==> config.mk <==
export PLATFORM = asap7
export DESIGN_NAME = fir_feeder_flat
export DESIGN_NICKNAME = d
export VERILOG_FILES = /design/src/rtl/fir_feeder_if.sv /design/src/rtl/fir_feeder.sv /design/src/flat_wrapper.sv
export SDC_FILE = /design/constraint.sdc
export NUM_CORES = 1
export LEC_CHECK = 0
export CORE_MARGIN = 1
export CORE_UTILIZATION = 50
export CORNER = WC
export DETAILED_ROUTE_END_ITERATION = 6
export DONT_BUFFER_PORTS = 1
export GPL_TIMING_DRIVEN = 0
export PLACE_DENSITY = 0.7
export SYNTH_ARGS = -nofsm -noshare
export SYNTH_HDL_FRONTEND = slang
export SYNTH_SLANG_ARGS = --single-unit
==> constraint.sdc <==
# times in ps, capacitances in fF
create_clock -name clk -period 580 [get_ports clk]
set_input_delay 58 -clock clk [delete_from_list [all_inputs] [get_ports clk]]
set_output_delay 58 -clock clk [all_outputs]
set_load 0.5 [all_outputs]
==> src/rtl/fir_feeder_if.sv <==
// fir_feeder_if
// Groups every non-clock, non-reset signal of fir_feeder into one bundle.
//   master : environment side (config host, upstream sample source, filter)
//   slave  : the fir_feeder block
// Signals:
//   coeff_wr/coeff_addr/coeff_wdata : coefficient bank write port
//   cfg_start                       : request to download the bank to the filter
//   in_valid/in_data/in_ready       : upstream sample handshake
//   modwait                         : filter busy
//   sample_data/data_ready          : sample and its strobe to the filter
//   fir_coefficient/load_coeff      : coefficient and its strobe to the filter
//   fifo_count/overflow/coeff_ok    : status
interface fir_feeder_if;
  logic        coeff_wr;
  logic [1:0]  coeff_addr;
  logic [15:0] coeff_wdata;
  logic        cfg_start;
  logic        in_valid;
  logic [15:0] in_data;
  logic        in_ready;
  logic        modwait;
  logic [15:0] sample_data;
  logic [15:0] fir_coefficient;
  logic        data_ready;
  logic        load_coeff;
  logic [3:0]  fifo_count;
  logic        overflow;
  logic        coeff_ok;

  modport master (
    output coeff_wr, coeff_addr, coeff_wdata, cfg_start,
           in_valid, in_data, modwait,
    input  in_ready, sample_data, fir_coefficient, data_ready,
           load_coeff, fifo_count, overflow, coeff_ok
  );

  modport slave (
    input  coeff_wr, coeff_addr, coeff_wdata, cfg_start,
           in_valid, in_data, modwait,
    output in_ready, sample_data, fir_coefficient, data_ready,
           load_coeff, fifo_count, overflow, coeff_ok
  );
endinterface

==> src/rtl/fir_feeder.sv <==
// fir_feeder
// Buffers upstream samples in an 8-deep FIFO and feeds them, one at a time,
// to a FIR filter that signals busy through modwait. On cfg_start (accepted
// only while idle) the 4-entry coefficient bank is downloaded to the filter
// first, one coefficient per load_coeff strobe. Samples are only sent once a
// complete bank has been downloaded since reset.
// Ports:
//   clk : clock, all logic on the rising edge
//   rst : synchronous active-high reset
//   bus : fir_feeder_if.slave (see the interface for the signal list)
// All outputs toward the filter and the status outputs come straight from
// flops; the FSM computes their next values.
module fir_feeder (
  input  logic        clk,
  input  logic        rst,
  fir_feeder_if.slave bus
);

  typedef enum logic [2:0] {
    ST_IDLE  = 3'd0,
    ST_CLOAD = 3'd1,
    ST_CWAIT = 3'd2,
    ST_SEND  = 3'd3,
    ST_SWAIT = 3'd4
  } state_t;

  // FSM state
  state_t      state_r;
  state_t      state_nxt_s;
  logic [1:0]  idx_r;
  logic [1:0]  idx_nxt_s;
  logic        send_cnt_r;
  logic        send_cnt_nxt_s;
  logic        cfg_done_s;
  logic        pop_s;

  // coefficient bank and sample FIFO
  logic [15:0] bank_r [4];
  logic [15:0] fifo_mem_r [8];
  logic [2:0]  wr_ptr_r;
  logic [2:0]  rd_ptr_r;
  logic [3:0]  count_r;
  logic [3:0]  count_nxt_s;
  logic        in_ready_r;
  logic        overflow_r;
  logic        push_s;
  logic        drop_s;

  // registered outputs and their next values
  logic [15:0] sample_data_r;
  logic [15:0] sample_nxt_s;
  logic [15:0] fir_coefficient_r;
  logic [15:0] coef_nxt_s;
  logic        data_ready_r;
  logic        data_ready_nxt_s;
  logic        load_coeff_r;
  logic        load_coeff_nxt_s;
  logic        coeff_ok_r;
  logic        coeff_ok_nxt_s;

  // in_ready is a pure function of the current occupancy, so a pop in the
  // same cycle never opens the door for an extra push.
  assign push_s = bus.in_valid && in_ready_r;
  assign drop_s = bus.in_valid && !in_ready_r;

  // The FIFO head is taken on the cycle the FSM leaves IDLE for SEND, so the
  // sample is already in sample_data when data_ready first rises.
  assign pop_s = (state_r == ST_IDLE) && (state_nxt_s == ST_SEND);

  // FSM state register with bank index and SEND-cycle counter
  always_ff @(posedge clk) begin
    if (rst) begin
      state_r    <= ST_IDLE;
      idx_r      <= 2'd0;
      send_cnt_r <= 1'b0;
    end else begin
      state_r    <= state_nxt_s;
      idx_r      <= idx_nxt_s;
      send_cnt_r <= send_cnt_nxt_s;
    end
  end

  // FSM next-state logic
  always_comb begin
    state_nxt_s    = state_r;
    idx_nxt_s      = idx_r;
    send_cnt_nxt_s = send_cnt_r;
    cfg_done_s     = 1'b0;
    case (state_r)
      ST_IDLE: begin
        // a download request wins over pending samples
        if (bus.cfg_start) begin
          state_nxt_s = ST_CLOAD;
          idx_nxt_s   = 2'd0;
        end else if (coeff_ok_r && (count_r != 4'd0)) begin
          state_nxt_s    = ST_SEND;
          send_cnt_nxt_s = 1'b0;
        end else begin
          state_nxt_s = ST_IDLE;
        end
      end
      ST_CLOAD: begin
        state_nxt_s = ST_CWAIT;
      end
      ST_CWAIT: begin
        if (!bus.modwait) begin
          if (idx_r == 2'd3) begin
            state_nxt_s = ST_IDLE;
            cfg_done_s  = 1'b1;
          end else begin
            state_nxt_s = ST_CLOAD;
            idx_nxt_s   = idx_r + 2'd1;
          end
        end else begin
          state_nxt_s = ST_CWAIT;
        end
      end
      ST_SEND: begin
        // data_ready stays up for exactly two cycles
        if (send_cnt_r) begin
          state_nxt_s = ST_SWAIT;
        end else begin
          state_nxt_s    = ST_SEND;
          send_cnt_nxt_s = 1'b1;
        end
      end
      ST_SWAIT: begin
        if (!bus.modwait) begin
          state_nxt_s = ST_IDLE;
        end else begin
          state_nxt_s = ST_SWAIT;
        end
      end
      default: begin
        state_nxt_s    = ST_IDLE;
        idx_nxt_s      = 2'd0;
        send_cnt_nxt_s = 1'b0;
      end
    endcase
  end

  // FSM output logic: next values of the registered filter-side outputs
  always_comb begin
    load_coeff_nxt_s = (state_nxt_s == ST_CLOAD);
    data_ready_nxt_s = (state_nxt_s == ST_SEND);
    if (state_nxt_s == ST_CLOAD) begin
      coef_nxt_s = bank_r[idx_nxt_s];
    end else begin
      coef_nxt_s = fir_coefficient_r;
    end
    if (pop_s) begin
      sample_nxt_s = fifo_mem_r[rd_ptr_r];
    end else begin
      sample_nxt_s = sample_data_r;
    end
    if (cfg_done_s) begin
      coeff_ok_nxt_s = 1'b1;
    end else begin
      coeff_ok_nxt_s = coeff_ok_r;
    end
  end

  // Registered filter-side and status outputs
  always_ff @(posedge clk) begin
    if (rst) begin
      load_coeff_r      <= 1'b0;
      data_ready_r      <= 1'b0;
      fir_coefficient_r <= 16'd0;
      sample_data_r     <= 16'd0;
      coeff_ok_r        <= 1'b0;
    end else begin
      load_coeff_r      <= load_coeff_nxt_s;
      data_ready_r      <= data_ready_nxt_s;
      fir_coefficient_r <= coef_nxt_s;
      sample_data_r     <= sample_nxt_s;
      coeff_ok_r        <= coeff_ok_nxt_s;
    end
  end

  // Coefficient bank: writable only while idle so a download in progress
  // always sees a consistent bank
  always_ff @(posedge clk) begin
    if (rst) begin
      for (int i = 0; i < 4; i++) begin
        bank_r[i] <= 16'd0;
      end
    end else if (bus.coeff_wr && (state_r == ST_IDLE)) begin
      bank_r[bus.coeff_addr] <= bus.coeff_wdata;
    end
  end

  // FIFO storage
  always_ff @(posedge clk) begin
    if (rst) begin
      for (int i = 0; i < 8; i++) begin
        fifo_mem_r[i] <= 16'd0;
      end
    end else if (push_s) begin
      fifo_mem_r[wr_ptr_r] <= bus.in_data;
    end
  end

  // FIFO occupancy after this cycle's push/pop; both together cancel out
  always_comb begin
    count_nxt_s = count_r;
    case ({push_s, pop_s})
      2'b10:   count_nxt_s = count_r + 4'd1;
      2'b01:   count_nxt_s = count_r - 4'd1;
      default: count_nxt_s = count_r;
    endcase
  end

  // FIFO pointers (3-bit, wrap modulo 8), occupancy, in_ready, sticky overflow
  always_ff @(posedge clk) begin
    if (rst) begin
      wr_ptr_r   <= 3'd0;
      rd_ptr_r   <= 3'd0;
      count_r    <= 4'd0;
      in_ready_r <= 1'b1;
      overflow_r <= 1'b0;
    end else begin
      if (push_s) begin
        wr_ptr_r <= wr_ptr_r + 3'd1;
      end
      if (pop_s) begin
        rd_ptr_r <= rd_ptr_r + 3'd1;
      end
      count_r    <= count_nxt_s;
      in_ready_r <= (count_nxt_s < 4'd8);
      if (drop_s) begin
        overflow_r <= 1'b1;
      end
    end
  end

  assign bus.in_ready        = in_ready_r;
  assign bus.sample_data     = sample_data_r;
  assign bus.fir_coefficient = fir_coefficient_r;
  assign bus.data_ready      = data_ready_r;
  assign bus.load_coeff      = load_coeff_r;
  assign bus.fifo_count      = count_r;
  assign bus.overflow        = overflow_r;
  assign bus.coeff_ok        = coeff_ok_r;

endmodule

==> src/flat_wrapper.sv <==
// flat-port wrapper written by rule: the top's interface ports become plain ports
module fir_feeder_flat 
  (clk, rst, bus_coeff_wr, bus_coeff_addr, bus_coeff_wdata, bus_cfg_start, bus_in_valid, bus_in_data, bus_modwait, bus_in_ready, bus_sample_data, bus_fir_coefficient, bus_data_ready, bus_load_coeff, bus_fifo_count, bus_overflow, bus_coeff_ok);
  fir_feeder_if bus_i ();
  input  logic clk;
  input  logic rst;
  input wire logic [$bits(bus_i.coeff_wr)-1:0] bus_coeff_wr;
  input wire logic [$bits(bus_i.coeff_addr)-1:0] bus_coeff_addr;
  input wire logic [$bits(bus_i.coeff_wdata)-1:0] bus_coeff_wdata;
  input wire logic [$bits(bus_i.cfg_start)-1:0] bus_cfg_start;
  input wire logic [$bits(bus_i.in_valid)-1:0] bus_in_valid;
  input wire logic [$bits(bus_i.in_data)-1:0] bus_in_data;
  input wire logic [$bits(bus_i.modwait)-1:0] bus_modwait;
  output wire logic [$bits(bus_i.in_ready)-1:0] bus_in_ready;
  output wire logic [$bits(bus_i.sample_data)-1:0] bus_sample_data;
  output wire logic [$bits(bus_i.fir_coefficient)-1:0] bus_fir_coefficient;
  output wire logic [$bits(bus_i.data_ready)-1:0] bus_data_ready;
  output wire logic [$bits(bus_i.load_coeff)-1:0] bus_load_coeff;
  output wire logic [$bits(bus_i.fifo_count)-1:0] bus_fifo_count;
  output wire logic [$bits(bus_i.overflow)-1:0] bus_overflow;
  output wire logic [$bits(bus_i.coeff_ok)-1:0] bus_coeff_ok;
  assign bus_i.coeff_wr = bus_coeff_wr;
  assign bus_i.coeff_addr = bus_coeff_addr;
  assign bus_i.coeff_wdata = bus_coeff_wdata;
  assign bus_i.cfg_start = bus_cfg_start;
  assign bus_i.in_valid = bus_in_valid;
  assign bus_i.in_data = bus_in_data;
  assign bus_i.modwait = bus_modwait;
  assign bus_in_ready = bus_i.in_ready;
  assign bus_sample_data = bus_i.sample_data;
  assign bus_fir_coefficient = bus_i.fir_coefficient;
  assign bus_data_ready = bus_i.data_ready;
  assign bus_load_coeff = bus_i.load_coeff;
  assign bus_fifo_count = bus_i.fifo_count;
  assign bus_overflow = bus_i.overflow;
  assign bus_coeff_ok = bus_i.coeff_ok;
  fir_feeder u_core (.clk(clk), .rst(rst), .bus(bus_i));
endmodule
==> results of run 1 <==
-- worst reg2reg max path, stage delays in order, from the launching register on --
cell	delay, ps
DFFHQNx1	103
AND4x1	40
OR5x1	73
BUFx3	44
BUFx2	63
NOR2x1	31
FAx1	29
INVx1	30
OR3x1	35
AND3x1	38
OA21x2	31
-- metrics by stage --
step | setup WS, ps | area [um^2]
finish | 47.7 | 198
global route | 26.4 | 198
CTS | 46.9 | 197
detailed placement | 44.4 | 177
global placement | 48.1 | 177
floorplan | 81.2 | 173
-- metal layers --
layer	wire length [um]	track usage	vias up
M7	0	0	-
M5	137	0.0261	0
M6	0	0	0
M2	1530	0.267	7118
M1	-	-	5013
M4	399	0.0211	122
M3	2080	0.247	774
-- cell usage after synthesis (6+ instances only) --
cell type,instances
OA211x2,117
BUFx2,139
OR3x1,64
AND2x2,10
INVx1,190
OAI21x1,177
AO21x1,20
DFFHQNx1,245
OA21x2,179
AND3x1,8
AOI21x1,6
BUFx3,8
NOR2x1,26
NAND2x1,75
AO32x1,14
AO221x1,32
-- power groups by stage --
stage / Sequential [mW] / Clock, mW / Combinational, mW
2_1_floorplan: 0.443 / 0 / 0.0794
3_3_place_gp: 0.444 / 0 / 0.0905
3_5_place_dp: 0.445 / 0 / 0.0911
4_1_cts: 0.431 / 0.327 / 0.112
5_1_grt: 0.432 / 0.341 / 0.119
6_report: 0.431 / 0.328 / 0.114
-- layout make-up --
cell class                      instances  area (um^2)  area share
Inverter                              190         8.31      0.0420
Tap cell                              136         3.97      0.0200
Sequential cell                       245         71.4       0.361
Multi-Input combinational cell        757         81.3       0.411
Timing Repair Buffer                  185         13.5      0.0681
Clock buffer                           54         7.63      0.0385
Buffer                                154         11.8      0.0596
-- sequential cells by signal, summed over array words and instances (netlist names), 2 cells and up --
register and cells:
u_core.fifo_mem_r 128, u_core.bank_r 64, u_core.bus.fir_coefficient 16, u_core.bus.sample_data 16, u_core.bus.fifo_count 4, u_core.rd_ptr_r 3, u_core.state_r 3, u_core.wr_ptr_r 3
u_core.idx_r 2
-- cells by family after synthesis --
| group | after synthesis |
|---|---|
| compound gates | 549 |
| flops | 245 |
| fa+ha+maj | 1 |
| xor+xnor | 6 |
| buf+inv | 344 |
| simple gates | 201 |
-- worst paths after layout --
kind	start	to	slack, ps	cells past startpoint
setup / recovery	u_core.bus.fifo_count[1]	u_core.bus.fifo_count[2]	48	10
hold reg to reg	u_core.fifo_mem_r[7][11]	u_core.fifo_mem_r[7][11]	99	2
setup reg to reg	u_core.bus.fifo_count[1]	u_core.bus.fifo_count[2]	48	10
hold / removal	bus_coeff_addr[1]	u_core.bank_r[3][1]	12	4
-- repair_timing --
| action | 4_1_cts | 5_1_grt |
|---|---|---|
| setup endpoints to repair | 0 | 0 |
| hold buffers | 175 | 10 |
| endpoints found under the hold margin | 204 | 13 |
==> reports/results.txt, run 1 <==
vias per cell -> 7.57
clock slew at reported path FFs -> 24 ps
total wire length -> 4.15 mm
Setup crit start kind -> flop
largest family of logic cells by synthesized area -> compound AO/OA/AOI/OAI gates
Sw Share -> 0.240
share of layout cells above drive strength 1 -> 0.451
worst skew pair latency -> 155 ps
#FFs+latches synth -> 245
net switching power -> 0.209 mW
hold slack -> 11.7 ps
DRT Pass-1 Iters -> 6
commonest non-fill, non-tap cell in the layout -> BUFx2
status -> completed
post-route ant nets -> 0
Cell Rows -> 68
global-route wire length before repair -> 6.26 mm
Mapped Area -> 173 um^2
asr flop ratio synth -> 0
syn_area_per_cell -> 0.128 um^2
DRC -> 0
crit end category -> flop
CP max stage delay -> 103 ps
vias in the first global route -> 11.6k
compound-gate portion of the synthesized area -> 0.358
post-synthesis simple-gate area fraction -> 0.105
H-tree depth -> 1
commonest non-fill, non-tap cells in the layout -> BUFx2, DFFHQNx1, INVx1, OA21x2, OAI21x1
share of the synthesized area in the top cell type -> 0.413
ANT cells -> 0
Layout area overhead -> 14.5%
Placeable Area -> 340 um^2
sequential fraction of the synthesis area -> 0.413
starting density of the core -> 0.508
Num CTS Buffers -> 30
pwr/cell area -> 4410 nW/um^2
post_cts resized -> 0
Clock Skew -> 12.3 ps
syn_nets -> 1387
cell count after placement -> 1482
vias -> 13.0k
CP Max Fanout -> 10
area leader, netlist -> DFFHQNx1
top cell family by delay on the critical path -> simple AND/OR/NAND/NOR gates
Gate power share -> 0.130
fin crit share -> 0.918
gpl congestion -> 0.571
clock sink count -> 245
sequential share of power -> 0.494
worst endpoint required time -> 718 ps
Final Max Slew Viols -> 0
MaxCap Viol Count -> 0
Final Hold Viols -> 0
unrepaired setup endpoints after global routing -> false
Adder-Cell Fraction of Synth Area -> 0.00118
Clock Power Share -> 0.376
WP data arrival -> 670 ps
XOR/XNOR Fraction of Synth Area -> 0.00557
top post-synthesis cells by area -> DFFHQNx1, OAI21x1, OA21x2
Slew headroom -> 0.552
final core occ -> 0.582
CP Cell Sequence -> AND4x1 -> OR5x1 -> BUFx3 -> BUFx2 -> NOR2x1 -> FAx1 -> INVx1 -> OR3x1 -> AND3x1 -> OA21x2
die width -> 20.6 um
Final Setup Violations -> 0
total leakage power -> 2960 nW
grt ovf -> 0
Buf+Inv Stages, Crit Path -> 3
Int Pwr -> 0.661 mW
Die ar. -> 424 um^2
min-delay worst type -> in -> reg
Die Ht -> 20.6 um
Non-Filler Instances -> 1721
Max Buffers Root-to-Sink -> 3
Synth cell types -> 35
CTS root buf -> BUFx4
Worst-Margin Slew -> 143 ps
TNS Setup -> 0 ps
DRT iter0 DRCs -> 266
kind of critical path -> reg -> reg
post-DR wirelength/cell -> 2.41 um
warnings from Yosys -> 1
Peak Freq -> 1880 MHz
setup bufs post-CTS -> 0
dpl hpwl -> 2.95 mm
Port Buf Inserts -> 0
Fillers -> 1721
Synth Flop Type -> DFFHQNx1
Tot Pwr -> 0.873 mW
cells after synthesis -> 1346
overall routing resource usage -> 0.116
Final Critical Period -> 532 ps
Peak VDD IR -> 1910 uV
critical path's slowest cell -> DFFHQNx1
I/O pins -> 81
CTS tree -> done
nets -> 1604
pin count of the biggest net entering global routing -> 15
Power figures use the tool's default switching activity.
==> inputs of run 2 (changes only) <==
--- a/config.mk
+++ b/config.mk
@@ -5,6 +5,7 @@
 export SDC_FILE = /design/constraint.sdc
 export NUM_CORES = 1
 export LEC_CHECK = 0
+export ABC_AREA = 1
 export CORE_MARGIN = 1
 export CORE_UTILIZATION = 50
 export CORNER = WC
==> run 2 against run 1 <==
  * Die area is 1.6% higher
  * Sequential share of layout area is 0.52 points lower
  * Utilization is 0.52 points lower
  * Combinational power is 11% lower
  * Critical path depth is 1 higher
  * Count of clock-buffer cells in the layout is 3 lower
  * Setup slack better by 8.6 ps
  * Via count is 1.2% lower
  * Largest cell class unchanged
==> reports/results.txt, run 2 <==
total leakage power -> 2650 nW (-10%)
Slew headroom -> 0.522 (-0.0298)
Final Critical Period -> 524 ps (-8.65 ps)
Hold Startpoint -> bus_cfg_start
Peak Freq -> 1910 MHz (+1.7%)
hold depth -> 5 (+1)
worst skew pair latency -> 153 ps (-2 ps)
area leader, netlist -> DFFHQNx1
syn_nets -> 1436 (+3.5%)
clock slew at reported path FFs -> 23 ps (about the same)
Tot Pwr -> 0.838 mW (-3.9%)
Die Ht -> 20.8 um (+0.81%)
XOR/XNOR Fraction of Synth Area -> 0.000911 (-0.00465)
nets -> 1654 (+3.1%)
unrepaired setup endpoints after global routing -> false
Mapped Area -> 176 um^2 (+1.8%)
Die ar. -> 431 um^2 (+1.6%)
Final Max Slew Viols -> 0 (unchanged)
top post-synthesis cells by area -> DFFHQNx1, BUFx2, AO32x1
top cells by count, synth -> INVx1, DFFHQNx1, BUFx2
Final Setup Violations -> 0 (unchanged)
cell count after placement -> 1533 (+3.4%)
WP data arrival -> 653 ps (-17 ps)
crit end category -> flop
kind of critical path -> reg -> reg
worst setup path start -> u_core.state_r[1]
CP Max Fanout -> 6 (-4)
Setup crit start kind -> flop
Worst-Margin Slew -> 153 ps (+9.53 ps)
Layout area overhead -> 14.1%
Clock Skew -> 12.9 ps (+0.607 ps)
post-DR wirelength/cell -> 2.26 um (-6.2%)
Placeable Area -> 348 um^2 (+2.4%)
pwr/cell area -> 4170 nW/um^2 (-5.3%)
DRT iter0 DRCs -> 296 (+11%)
#FFs+latches synth -> 245 (unchanged)
sequential fraction of the synthesis area -> 0.406 (-0.00729)
Num CTS Buffers -> 31 (+3.3%)
vias -> 12.9k (-1.2%)
R2R setup slack -> 56 ps (+9 ps)
clock sink count -> 245 (unchanged)
commonest non-fill, non-tap cells in the layout -> BUFx2, INVx1, DFFHQNx1, AO32x1, AOI21x1
Peak VDD IR -> 1390 uV (-27%)
vias per cell -> 7.27 (-4.0%)
post-synthesis simple-gate area fraction -> 0.120 (+0.0144)
commonest non-fill, non-tap cell in the layout -> BUFx2
gpl congestion -> 0.589 (+3.1%)
setup bufs post-CTS -> 0 (unchanged)
pin count of the biggest net entering global routing -> 16 (+1)
global-route wire length before repair -> 6.17 mm (-1.5%)
die width -> 20.8 um (+0.81%)
post-route ant nets -> 0 (unchanged)
Hold Path Sink -> u_core.bus.load_coeff
post_cts resized -> 0 (unchanged)
Synth cell types -> 33 (-5.7%)
worst endpoint required time -> 709 ps (-9 ps)
grt ovf -> 0 (unchanged)
final core occ -> 0.577 (-0.00516)
min-delay worst type -> in -> reg
I/O pins -> 81 (unchanged)
DRC -> 0 (unchanged)
CTS tree -> done
syn_area_per_cell -> 0.126 um^2 (-1.8%)
Cell Rows -> 69 (+1.5%)
max FFs per register -> 128 (unchanged)
dpl hpwl -> 2.81 mm (-4.6%)
Reg-to-Reg End -> u_core.bus.fifo_count[2]
compound-gate portion of the synthesized area -> 0.321 (-0.0370)
total wire length -> 4.00 mm (-3.5%)
Synth Flop Type -> DFFHQNx1
H-tree depth -> 1 (unchanged)
ANT cells -> 0 (unchanged)
overall routing resource usage -> 0.111 (-0.00453)
cells after synthesis -> 1395 (+3.6%)
biggest regs -> u_core.fifo_mem_r: 128 flops, u_core.bank_r: 64 flops
r2r startpoint -> u_core.state_r[1]
Adder-Cell Fraction of Synth Area -> 0.00116 (-0.0000208)
most common cell in the netlist -> INVx1
Final Hold Viols -> 0 (unchanged)
share of the synthesized area in the top cell type -> 0.406 (-0.00729)
largest family of logic cells by synthesized area -> compound AO/OA/AOI/OAI gates
Port Buf Inserts -> 0 (unchanged)
Non-Filler Instances -> 1771 (+2.9%)
DRT Pass-1 Iters -> 4 (-2)
TNS Setup -> 0 ps (unchanged)
vias in the first global route -> 11.8k (+1.3%)
CTS root buf -> BUFx4
# hold bufs at CTS -> 182 (+4.0%)
Max Buffers Root-to-Sink -> 3 (unchanged)
share of layout cells above drive strength 1 -> 0.323 (-0.128)
status -> completed
asr flop ratio synth -> 0 (unchanged)
warnings from Yosys -> 1 (unchanged)
reg2reg path depth -> 11 (+1)
fin crit share -> 0.903 (-0.0149)
starting density of the core -> 0.506 (-0.00279)
MaxCap Viol Count -> 0 (unchanged)
largest register by flop count -> u_core.fifo_mem_r
==> run 2: area by class of cell <==
cell class	count	area (um^2)
fill	1811	147
sequential	245	71.4
timing repair buffer	185	13.5
tap	138	4.02
clock inverter	2	0.146
inverter	259	11.5
buffer	192	15.1
multi-input combinational	699	78.0
clock buffer	51	7.19
==> run 2: logic make-up (layout without fill, tap and decap cells) <==
group                      Yosys count  in the layout
AOI/OAI and AO/OA                  492            492
adders and majority gates            1              1
DFF                                245            245
buffers and inverters              451            689
xor gates and xnor gates             1              1
and+or+nand+nor                    205            205
==> run 2: routing by layer <==
layer	routed length (um)	track usage
M7	0	0
M6	0	0
M5	140	0.0248
M4	368	0.0230
M3	1990	0.235
M2	1510	0.257
==> run 2: power by group <==
| group | switching (mW) | total [mW] | internal, mW | leakage (nW) |
|---|---|---|---|---|
| Combinational | 0.0587 | 0.102 | 0.0413 | 1890 |
| Sequential | 0.00703 | 0.421 | 0.414 | 629 |
| Clock | 0.138 | 0.315 | 0.177 | 130 |
| Total | 0.204 | 0.838 | 0.632 | 2650 |
==> run 2: metrics by stage <==
step	hold slack [ps]	setup slack, ps	cell area [um^2]
floorplan	69.5	93.0	176
global placement	69.8	67.2	180
detailed placement	69.9	62.2	180
CTS	1.50	59.1	201
global route	0.101	31.1	201
finish	7.21	56.3	201
==> run 2: worst max-delay path: stages, from the launching register on <==
cell,delay (ps)
DFFHQNx1,79
BUFx4f,41
AND2x4,37
NAND2x1,36
NOR2x1,27
NAND2x1,43
NOR2x2,31
FAx1,71
INVx1,49
NAND3x1,37
AOI21x1,27
NOR3x1,18
==> run 2: worst max path at each step <==
stage	end	slack, ps	cells after the start
global route	u_core.bus.fifo_count[2]	31	11
floorplan	u_core.bus.fifo_count[2]	93	11
finish	u_core.bus.fifo_count[2]	56	11
CTS	u_core.bus.fifo_count[2]	59	11
detailed placement	u_core.bus.fifo_count[2]	62	11
global placement	u_core.bus.fifo_count[2]	67	11
